## src/rtl/reg_bus_arbiter.sv

```systemverilog
// Two-port arbiter and sequencer that serialises register accesses onto one reg_wr/reg_rd port.
// Define REG_ARB_ROUND_ROBIN_EN for round-robin arbitration; otherwise port 0 has fixed priority.
module reg_bus_arbiter #(
    parameter int AW = 16,
    parameter int DW = 32
) (
    input  logic          CLK,
    input  logic          RST_N,
    input  logic          m0_req,
    input  logic          m0_we,
    input  logic [AW-1:0] m0_addr,
    input  logic [DW-1:0] m0_wdata,
    output logic          m0_ack,
    output logic [DW-1:0] m0_rdata,
    input  logic          m1_req,
    input  logic          m1_we,
    input  logic [AW-1:0] m1_addr,
    input  logic [DW-1:0] m1_wdata,
    output logic          m1_ack,
    output logic [DW-1:0] m1_rdata,
    output logic          reg_wr,
    output logic [AW-1:0] reg_waddr,
    output logic [DW-1:0] reg_wdata,
    output logic          reg_rd,
    output logic [AW-1:0] reg_raddr,
    input  logic [DW-1:0] reg_rdata,
    output logic          arb_busy,
    output logic          arb_gnt
);

    typedef enum logic [1:0] {
        IDLE    = 2'd0,
        ISSUE   = 2'd1,
        RD_WAIT = 2'd2,
        ACK     = 2'd3
    } state_t;

    state_t        state_q, state_d;
    logic          we_q, we_d;
    logic [AW-1:0] addr_q, addr_d;
    logic [DW-1:0] wdata_q, wdata_d;
    logic          gnt_q, gnt_d;
    logic [DW-1:0] rdata0_q, rdata0_d;
    logic [DW-1:0] rdata1_q, rdata1_d;
    logic          win;

    // Winner is only meaningful when at least one request is high.
`ifdef REG_ARB_ROUND_ROBIN_EN
    assign win = (m0_req && m1_req) ? ~gnt_q : ~m0_req;
`else
    assign win = ~m0_req;
`endif

    always_ff @(posedge CLK or negedge RST_N) begin
        if (!RST_N) begin
            state_q  <= IDLE;
            we_q     <= 1'b0;
            addr_q   <= '0;
            wdata_q  <= '0;
            gnt_q    <= 1'b1;
            rdata0_q <= '0;
            rdata1_q <= '0;
        end else begin
            state_q  <= state_d;
            we_q     <= we_d;
            addr_q   <= addr_d;
            wdata_q  <= wdata_d;
            gnt_q    <= gnt_d;
            rdata0_q <= rdata0_d;
            rdata1_q <= rdata1_d;
        end
    end

    always_comb begin
        state_d  = state_q;
        we_d     = we_q;
        addr_d   = addr_q;
        wdata_d  = wdata_q;
        gnt_d    = gnt_q;
        rdata0_d = rdata0_q;
        rdata1_d = rdata1_q;
        case (state_q)
            IDLE: begin
                if (m0_req || m1_req) begin
                    gnt_d   = win;
                    we_d    = win ? m1_we    : m0_we;
                    addr_d  = win ? m1_addr  : m0_addr;
                    wdata_d = win ? m1_wdata : m0_wdata;
                    state_d = ISSUE;
                end
            end
            ISSUE: begin
                state_d = we_q ? ACK : RD_WAIT;
            end
            RD_WAIT: begin
                // Register file returns data one cycle after the read strobe.
                if (gnt_q) begin
                    rdata1_d = reg_rdata;
                end else begin
                    rdata0_d = reg_rdata;
                end
                state_d = ACK;
            end
            ACK: begin
                state_d = IDLE;
            end
            default: begin
                state_d = IDLE;
            end
        endcase
    end

    assign reg_wr    = (state_q == ISSUE) && we_q;
    assign reg_rd    = (state_q == ISSUE) && !we_q;
    assign reg_waddr = addr_q;
    assign reg_raddr = addr_q;
    assign reg_wdata = wdata_q;
    assign m0_ack    = (state_q == ACK) && !gnt_q;
    assign m1_ack    = (state_q == ACK) && gnt_q;
    assign m0_rdata  = rdata0_q;
    assign m1_rdata  = rdata1_q;
    assign arb_busy  = (state_q != IDLE);
    assign arb_gnt   = gnt_q;

endmodule
```

## config.mk

```make
export PLATFORM = ihp-sg13g2
export DESIGN_NAME = reg_bus_arbiter
export DESIGN_NICKNAME = d
export VERILOG_FILES = /design/src/rtl/reg_bus_arbiter.sv
export SDC_FILE = /design/constraint.sdc
export NUM_CORES = 1
export LEC_CHECK = 0
export BUFFER_PORTS_ARGS = -buffer_cell sg13g2_buf_2
export CORE_ASPECT_RATIO = 0.9
export CORE_MARGIN = 25
export CORE_UTILIZATION = 48
export CTS_CLUSTER_DIAMETER = 80
export DETAILED_ROUTE_END_ITERATION = 16
export PLACE_DENSITY = 0.79
export SYNTH_ARGS = -nofsm -noshare
export SYNTH_HDL_FRONTEND = slang
export SYNTH_SLANG_ARGS = --single-unit
```

## constraint.sdc

```tcl
create_clock -name CLK -period 1.5 [get_ports CLK]
set_clock_uncertainty 0.15 [all_clocks]
set_input_delay 0.075 -clock CLK [delete_from_list [all_inputs] [get_ports CLK]]
set_output_delay 0.075 -clock CLK [all_outputs]
set_load 0.05 [all_outputs]
```

==> key figures, run 1 <==
Status
  • Outcome: finished with violations
  • Violated checks: fanout limit

STA
  • Setup-failing EPs final: 0
  • RSZ-0062 raised after global routing: false
  • Setup WS post-layout: 0.0296 ns
  • Worst rel slew slack: 89.8%
  • Hold Vio Cnt, Final: 0
  • Part of the cycle the worst path needs: 98.0%
  • Final Max Slew Viols: 0
  • Max-fanout violation count: 1
  • Tmin final: 1.47 ns
  • Worst-Margin Slew: 0.256 ns
  • TNS Setup: 0 ns
  • Fmax: 680 MHz

Global routing
  • Metal2 Usage GRT: 26.7%
  • Grt Metal3 use: 16.7%
  • Routing usage on Metal4: 0.429%
  • Busiest grt layer: Metal2
  • Initial antenna violation count: 0
  • Total track usage: 10.7%
  • Pin count of the biggest net entering global routing: 17
  • Vias in the first global route: 4974
  • Total congestion overflow: 0
  • First-pass GRT wire length: 42100 um

Routing
  • Total wire length: 29300 um
  • Via count: 4486
  • DR iter-0 viols: 217
  • First-pass iteration count of the detailed router: 4
  • # DRC: 0
  • Antenna Nets Post-Route: 0
  • DR WL/cell: 36.4 um
  • Vias per cell: 5.58

Layout
  • Commonest non-fill, non-tap cell in the layout: buf_2
  • Sequential cell area: 5680 um^2
  • Fillers: 569
  • Final Util: 81.9%
  • Layout area overhead: 65.1%
  • Proportion of layout cells with a drive suffix above 1: 42.7%
  • N_diodes: 0
  • Layout Nets: 928
  • Commonest non-fill, non-tap cells in the layout: buf_2, mux2_1, dlygate4sd3_1
  • Footprint of the multi-input gates: 3110 um^2

Worst hold path
  • Hold Path Class: in -> reg

Die
  • Die area: 35900 um^2
  • Number of cell rows: 34
  • Die width: 197 um
  • Tapcell Cnt: 0
  • Initial core utilization: 49.6%
  • I/O pin cnt: 268
  • Die Height: 182 um
  • Core Area: 18800 um^2

Pwr
  • Combinational Power Share: 38.1%
  • Internal Power: 12200 uW
  • Clock power share: 24.0%
  • NetSw: 6300 uW
  • VDD IR max: 12000 uV
  • Sw frac: 34.1%
  • PwrDens: 1200 nW/um^2
  • LEAKAGE: 0.409 uW
  • Reg power frac: 37.9%

Synth
  • Syn_area_per_cell: 28.2 um^2
  • Synth unique cells: 20
  • Share of the synthesized area in the top cell type: 60.9%
  • Largest area contributor in the netlist: dfrbpq_1
  • Dominant cells by area after synthesis: dfrbpq_1, mux2_1, mux2_2
  • Cell Area, Synth: 9330 um^2
  • Synth warnings: 1
  • Post-Synthesis Cells: 331
  • Syn nets: 465
  • FF+latch count, synth: 116
  • Sequential share of the synthesized area: 60.9%

CTS
  • Clock latency at the later pin of the worst-skew pair: 0.36 ns
  • CTS tree: done
  • H-Tree Depth: 5
  • Root Driver: buf_8
  • Post-CTS Setup Repair Bufs: 0
  • CTS Sinks: 116
  • Clk buf depth: 3
  • CTS Buf Count: 49
  • Reg clk slew, reported paths: 0.02 ns

Run
  • Max Cap Viol: 0

Place
  • Dpl hpwl: 19700 um
  • Placement Setup Slack: 0.0218 ns
  • Final GP Congestion: 0.614
  • IO buf count: 267

Critical path
  • Crit. End Element: flip-flop
  • Critical setup path kind: in -> reg
  • Crit path arrival time: 1.56 ns
  • Crit path max fanout: 8
  • Critical Path RT: 1.59 ns
  • Startpoint types: input port
==> kinds of logic after synthesis <==
kind of cell    Yosys count  share of synthesized area (%)
xor+xnor                  1                          0.156
simple gates             10                           1.15
compound gates            3                          0.350
mux                     162                           31.7
flops                   116                           60.9
buf+inv                  39                           5.77
==> registers in the layout (all words and copies together), names as in the netlist <==
register and count:
state_q 2, we_q 1, arb_gnt 1, reg_wdata 32, reg_raddr 16, m1_rdata 32
m0_rdata 32
==> what timing repair did <==
action	4_1_cts	5_1_grt
hold buffers	133	0
endpoints found under the setup margin	0	11
endpoints found under the hold margin	131	0
gates resized for setup	0	3
==> path summary, 6_finish.rpt <==
path                               start      endpoint  slack, ns  depth (start not counted)
max in group asynchronous          RST_N  reg_wdata[0]       0.54                          4
hold reg to reg             m1_rdata[28]  m1_rdata[28]       0.16                          1
setup reg to reg              state_q[1]  reg_raddr[7]       0.05                          7
hold / removal             reg_rdata[14]  m1_rdata[14]       0.12                          3
setup / recovery                  m0_req  reg_raddr[5]       0.03                          7
min in group asynchronous          RST_N  m0_rdata[17]       0.31                          3
==> layer usage <==
| layer | up-vias | wire length (um) |
|---|---|---|
| Metal1 | 2199 | - |
| Metal2 | 2178 | 15700 |
| Metal3 | 109 | 12700 |
| Metal4 | 0 | 918 |
| Metal5 | - | 0 |
==> power by group through the flow <==
stage	registers, uW	logic (uW)	clock network (uW)
after global placement	6930	6680	0
after global routing	7150	7320	4630
after detailed placement	6990	6740	0
after CTS	6980	6980	4430
final	7010	7030	4440
after floorplan	9300	2480	0
==> cells in the mapped netlist <==
| master | n |
|---|---|
| inv_1 | 3 |
| nor2_1 | 1 |
| buf_1 | 17 |
| a21oi_1 | 1 |
| nand2b_1 | 1 |
| dfrbpq_1 | 116 |
| and3_1 | 3 |
| mux2_1 | 153 |
| buf_16 | 3 |
| mux2_2 | 9 |
| nor2b_2 | 1 |
| xor2_1 | 1 |
| nor2_2 | 2 |
| nand3_1 | 1 |
| buf_4 | 3 |
| buf_8 | 7 |
| a21o_1 | 1 |
| buf_2 | 6 |
| a22oi_1 | 1 |
| nor3_1 | 1 |
==> per-stage QoR <==
stage / total power, uW / hold slack (ns) / area, um^2 / instances
after floorplan: 11800 / 0.0220 / 9330 / 331
after global placement: 13600 / 0.122 / 11700 / 609
after detailed placement: 13700 / 0.124 / 11700 / 610
after CTS: 18400 / 0.111 / 15400 / 804
after global routing: 19100 / 0.0938 / 15400 / 804
final: 18500 / 0.124 / 15400 / 804
==> cell type report <==
type                       instances  area share (%)
multi-input combinational        176            20.2
sequential                       116            36.9
clock buffer                      49            9.76
inverter                           3           0.106
clock inverter                    12           0.424
timing repair buffer             448            32.6
==> critical path, cell delays in order <==
cell,delay (ns)
dlygate4sd3_1,0.35
buf_2,0.13
buf_1,0.16
buf_4,0.17
mux2_1,0.18
dlygate4sd3_1,0.39
mux2_1,0.12
(Power assumes the default switching activity.)
==> run 2, diff against run 1 <==
--- a/config.mk
+++ b/config.mk
@@ -11,7 +11,7 @@
 export CORE_UTILIZATION = 48
 export CTS_CLUSTER_DIAMETER = 80
 export DETAILED_ROUTE_END_ITERATION = 16
-export PLACE_DENSITY = 0.79
+export PLACE_DENSITY = 0.82
 export SYNTH_ARGS = -nofsm -noshare
 export SYNTH_HDL_FRONTEND = slang
 export SYNTH_SLANG_ARGS = --single-unit
==> run 2 against run 1 <==
  * Via count is 1.6% higher
  * Sequential power hardly changed
  * Highest routed layer unchanged
  * Setup slack better by 0.026 ns
  * Final area fell by 0.34%
  * Global-route usage is 0.32 points higher
  * Combinational power fell by 0.6%
  * Critical path depth shrank 1
  * The run still ends with fanout limit unresolved
  * Fmax is 1.8% higher
  * Flip-flop and latch count is the same
  * Routed wire length up 3.2%
  * Largest cell class unchanged
  * Non-clock buffer count increased by 1
==> key figures, run 2 (same netlist as run 1, synthesis figures left out) <==
Die
  • Initial core utilization: 49.6%
  • Number of cell rows: 34
  • Die width: 197 um
  • Die area: 35900 um^2
  • Die Height: 182 um
  • Tapcell Cnt: 0
  • Core Area: 18800 um^2
  • I/O pin cnt: 268

Layout
  • Layout area overhead: 64.6%
  • Commonest non-fill, non-tap cell in the layout: buf_2
  • Design Area, Final: 15400 um^2
  • Final std cells w/o fill: 805
  • Commonest non-fill, non-tap cells in the layout: buf_2, mux2_1, dlygate4sd3_1
  • Final Util: 81.6%
  • Layout Nets: 929
  • Proportion of layout cells with a drive suffix above 1: 42.0%
  • N_diodes: 0
  • Fillers: 556

CTS
  • CTS hold repair buffers: 134
  • H-Tree Depth: 5
  • Root Driver: buf_8
  • CTS Sinks: 116
  • Post_cts resized: 0
  • Reg clk slew, reported paths: 0.02 ns
  • Post-CTS Setup Repair Bufs: 0
  • CTS Buf Count: 49
  • Clk buf depth: 3
  • Clock latency at the later pin of the worst-skew pair: 0.36 ns
  • CTS tree: done

Routing
  • DRT Metal2 WL: 15800 um
  • DR iter-0 viols: 194
  • Antenna Nets Post-Route: 0
  • Metal3 WL: 13100 um
  • WL Metal4: 1310 um
  • Vias per cell: 5.66
  • First-pass iteration count of the detailed router: 4
  • DR WL/cell: 37.5 um
  • Total wire length: 30200 um
  • Via count: 4558
  • # DRC: 0

STA
  • Hold Vio Cnt, Final: 0
  • Tmin final: 1.44 ns
  • TNS Setup: 0 ns
  • Worst rel slew slack: 89.8%
  • RSZ-0062 raised after global routing: false
  • Max-fanout violation count: 1
  • Part of the cycle the worst path needs: 96.3%
  • Fmax: 692 MHz
  • Final Max Slew Viols: 0
  • Worst-Margin Slew: 0.256 ns
  • Setup-failing EPs final: 0

Place
  • IO buf count: 267
  • Final GP Congestion: 0.625
  • Post-placement cell count: 610
  • Area post-placement: 11600 um^2
  • Dpl hpwl: 19500 um

Pwr
  • NetSw: 6350 uW
  • Internal Power: 12100 uW
  • Reg power frac: 38.1%
  • Combinational Power Share: 37.9%
  • Clock power share: 24.1%
  • VDD IR max: 10200 uV
  • PwrDens: 1200 nW/um^2
  • LEAKAGE: 0.415 uW
  • Sw frac: 34.4%

Worst hold path
  • Hold Path Class: in -> reg

Critical path
  • Critical Path RT: 1.59 ns
  • Crit. End Element: flip-flop
  • Crit path max fanout: 8
  • Startpoint types: input port
  • Critical setup path kind: in -> reg
  • Crit path arrival time: 1.53 ns

Run
  • Max Cap Viol: 0

Status
  • Violated checks: fanout limit
  • Outcome: finished with violations

Global routing
  • Vias in the first global route: 4965
  • Total track usage: 11.0%
  • Pin count of the biggest net entering global routing: 17
  • Initial antenna violation count: 0
  • First-pass GRT wire length: 42900 um
  • Total congestion overflow: 0
==> run 2: critical path: stages <==
cell,delay [ns]
dlygate4sd3_1,0.37
buf_2,0.14
buf_1,0.23
mux2_1,0.21
dlygate4sd3_1,0.38
mux2_2,0.13
==> run 2: worst paths after layout <==
| kind | start | endpoint | slack [ns] | depth (start not counted) |
|---|---|---|---|---|
| max | m0_req | reg_raddr[1] | 0.06 | 6 |
| min | reg_rdata[12] | m0_rdata[12] | 0.13 | 3 |
| max reg2reg | state_q[1] | reg_raddr[13] | 0.17 | 5 |
| min reg2reg | reg_wdata[11] | reg_wdata[11] | 0.16 | 1 |
| max in group asynchronous | RST_N | m0_rdata[13] | 0.49 | 4 |
| min in group asynchronous | RST_N | reg_wdata[23] | 0.33 | 3 |
==> run 2: per-stage QoR <==
step	setup slack [ns]	power, uW	hold slack (ns)
CTS	0.105	18400	0.103
global route	0.0127	19100	0.119
floorplan	0.332	11800	0.0220
finish	0.0556	18500	0.134
detailed placement	0.204	13700	0.124
global placement	0.253	13500	0.122
==> run 2: metal layers <==
layer | up-vias | global-route usage, % | part of all wire [%]
Metal1 | 2196 | - | -
Metal2 | 2225 | 28.0 | 52
Metal3 | 137 | 16.9 | 43
Metal4 | 0 | 0.343 | 4.3
Metal5 | - | 0 | 0
==> run 2: area by class of cell <==
type	count	area [um^2]	area share, %
clock inverter	12	65.3	0.425
inverter	3	16.3	0.106
timing repair buffer	449	4980	32.4
clock buffer	49	1500	9.80
sequential	116	5680	37.0
multi-input combinational	176	3110	20.3
==> run 2: power by group through the flow <==
stage	logic [uW]	clock network (uW)	registers [uW]
final	6990	4440	7030
after global routing	7270	4640	7160
after CTS	6920	4440	6990
after detailed placement	6660	0	7000
after global placement	6610	0	6940
after floorplan	2480	0	9300
==> run 3, diff against run 2 <==
==> config.mk (replaced) <==
export PLATFORM = ihp-sg13g2
export DESIGN_NAME = reg_bus_arbiter
export DESIGN_NICKNAME = d
export VERILOG_FILES = /design/src/rtl/reg_bus_arbiter.sv
export SDC_FILE = /design/constraint.sdc
export NUM_CORES = 1
export LEC_CHECK = 0
export ABC_AREA = 1
export BUFFER_PORTS_ARGS = -buffer_cell sg13g2_buf_2
export CORE_ASPECT_RATIO = 1.25
export CORE_MARGIN = 25
export CORE_UTILIZATION = 45
export CTS_CLUSTER_DIAMETER = 80
export DETAILED_ROUTE_END_ITERATION = 16
export PLACE_DENSITY = 0.76
export SYNTH_ARGS = -nofsm -noshare
export SYNTH_HDL_FRONTEND = slang
export SYNTH_SLANG_ARGS = --single-unit
==> run 3 against run 2 <==
  * The run still ends with fanout limit unresolved
  * Area after synthesis increased by 8.9%
  * Final area increased by 6.0%
  * Combinational power decreased by 7.0%
  * Routed wire length increased by 8.6%
  * Sequential power decreased by 3%
  * First-iteration DRC count increased by 110%
  * Clock-buffer cell count unchanged
  * Via count increased by 36%
  * Clock power about the same
  * Critical endpoint is now reg_wdata[13]
==> key figures, run 3 <==
Global routing
  • Total track usage: 10.8%
  • Total congestion overflow: 0
  • Pin count of the biggest net entering global routing: 17
  • Vias in the first global route: 6195
  • First-pass GRT wire length: 47600 um
  • Initial antenna violation count: 0

Layout
  • Final std cells w/o fill: 1167
  • N_diodes: 0
  • Layout Nets: 1291
  • Layout area overhead: 60.2%
  • Fillers: 922
  • Final Util: 73.1%
  • Commonest non-fill, non-tap cells in the layout: nand2_1, buf_2, dlygate4sd3_1
  • Proportion of layout cells with a drive suffix above 1: 30.3%
  • Commonest non-fill, non-tap cell in the layout: nand2_1

Routing
  • Vias per cell: 5.32
  • Via count: 6204
  • Metal3 WL: 13200 um
  • Antenna Nets Post-Route: 0
  • DR WL/cell: 28.1 um
  • DRT Metal2 WL: 17700 um
  • Total wire length: 32800 um
  • First-pass iteration count of the detailed router: 4
  • DR iter-0 viols: 400
  • WL Metal4: 1860 um
  • # DRC: 0

Pwr
  • Final total power: 17800 uW
  • VDD IR max: 47800 uV
  • LEAKAGE: 0.548 uW
  • PwrDens: 1090 nW/um^2

Synth
  • Synth unique cells: 17
  • FF+latch count, synth: 116
  • Cell Area, Synth: 10200 um^2
  • Most common cell in the netlist: nand2_1
  • Commonest cells in the netlist: nand2_1, dfrbpq_1, buf_1, buf_8, nand2_2
  • Synth Flop Type: dfrbpq_1
  • Syn nets: 815
  • Synth warnings: 1
  • Sequential share of the synthesized area: 55.9%
  • Syn_area_per_cell: 14.9 um^2
  • Dominant cells by area after synthesis: dfrbpq_1, nand2_1, buf_8
  • Post-Synthesis Cells: 681
  • Largest area contributor in the netlist: dfrbpq_1
  • Share of the synthesized area in the top cell type: 55.9%

STA
  • Worst rel slew slack: 86.6%
  • Worst-Margin Slew: 0.337 ns
  • TNS Setup: 0 ns
  • Tmin final: 1.45 ns
  • Final hold slack: 0.116 ns
  • Max-fanout violation count: 1
  • RSZ-0062 raised after global routing: false
  • Hold Vio Cnt, Final: 0
  • Setup-failing EPs final: 0
  • Part of the cycle the worst path needs: 97.0%
  • Final Max Slew Viols: 0
  • Fmax: 687 MHz

CTS
  • CTS Sinks: 116
  • Clock latency at the later pin of the worst-skew pair: 0.36 ns
  • H-Tree Depth: 5
  • Root Driver: buf_8
  • Clk buf depth: 3
  • CTS Buf Count: 49
  • CTS tree: done
  • Reg clk slew, reported paths: 0.02 ns

Die
  • Core Area: 22300 um^2
  • Initial core utilization: 45.6%
  • I/O pin cnt: 268
  • Number of cell rows: 44
  • Die Height: 218 um
  • Die width: 184 um
  • Die area: 40200 um^2
  • Tapcell Cnt: 0

Place
  • Dpl hpwl: 21600 um
  • IO buf count: 267
  • Final GP Congestion: 0.595
  • Post-placement cell count: 971

Critical path
  • Reg2reg start: state_q[0]
  • Worst reg-to-reg path cell count: 6
  • Crit-path leading delay family: buffers and inverters
  • Critical Path RT: 1.59 ns
  • Crit path arrival time: 1.54 ns
  • Worst stage delay on the critical path: 0.37 ns
  • Critical setup path kind: in -> reg
  • Startpoint types: input port
  • Worst r2r dst: arb_gnt
  • Crit path max fanout: 8
  • R2R setup slack: 0.16 ns
  • CP max-delay cell: dlygate4sd3_1
  • Most frequent CP cell: nand2_1
  • Buf/Inv on CP: 6
  • Worst Setup SP: m0_req
  • Crit. End Element: flip-flop
  • Worst setup endpoint: reg_wdata[13]
  • CP Depth: 10
  • Crit-path cells: dlygate4sd3_1, buf_4, buf_2, buf_2, buf_2, nand2_1, nand2_1, dlygate4sd3_1, nand2_1, nand2_1

Status
  • Violated checks: fanout limit
  • Outcome: finished with violations

Run
  • Max Cap Viol: 0

Worst hold path
  • Hold Path Class: in -> reg
## run 3: layer usage
metal,GRT usage [%],part of all wire (%),up-vias
Metal1,-,-,3095
Metal2,28.4,54,2880
Metal3,15.3,40,227
Metal4,0.873,5.7,2
Metal5,0,0.061,-
## run 3: layout make-up
cell class | instances | area, um^2 | share of cell area (%)
clock buffer | 49 | 1500 | 9.24
clock inverter | 12 | 65.3 | 0.401
inverter | 5 | 45.4 | 0.279
multi-input combinational | 508 | 3770 | 23.2
sequential | 116 | 5680 | 34.9
timing repair buffer | 477 | 5210 | 32.0
## run 3: worst min-delay path by stage
stage             startpoint      endpoint  depth (start not counted)  slack (ns)
3_3_place_gp   reg_rdata[22]  m0_rdata[22]                          3         0.1
5_1_grt        reg_rdata[30]  m1_rdata[30]                          4        0.11
6_report       reg_rdata[30]  m1_rdata[30]                          4        0.12
4_1_cts        reg_rdata[26]  m0_rdata[26]                          4        0.09
3_5_place_dp   reg_rdata[31]  m1_rdata[31]                          3        0.10
2_1_floorplan          RST_N       arb_gnt                          0        0.02
## run 3: logic make-up (layout without fill, tap and decap cells)
kind of cell	count (synthesis)	after routing	share of synthesized area, %
AO/OA/AOI/OAI	2	2	0.179
flip-flops	116	116	55.9
AND/OR/NAND/NOR	506	506	36.9
buffers and inverters	57	543	6.98
## run 3: worst min-delay path, cell delays in order
cell,delay (ns)
dlygate4sd3_1,0.36
buf_2,0.08
nand2_1,0.04
nand2_1,0.04
## run 3: through the flow
step | instance area (um^2) | setup slack (ns)
floorplan | 10200 | 0.417
global placement | 12500 | 0.236
detailed placement | 12500 | 0.261
CTS | 16200 | 0.0224
global route | 16300 | 0.00795
finish | 16300 | 0.0452
## run 3: report_power, final
part / internal [uW] / total [uW] / switching (uW)
clock: 3180 / 4430 / 1260
combinational: 1900 / 6500 / 4600
sequential: 6260 / 6840 / 577
## run 3: repair_timing
action,in CTS,in global routing
hold buffers,135,0
setup buffers,0,0
endpoints found under the hold margin,131,0
setup endpoints to repair,0,29
gates resized for setup,0,13
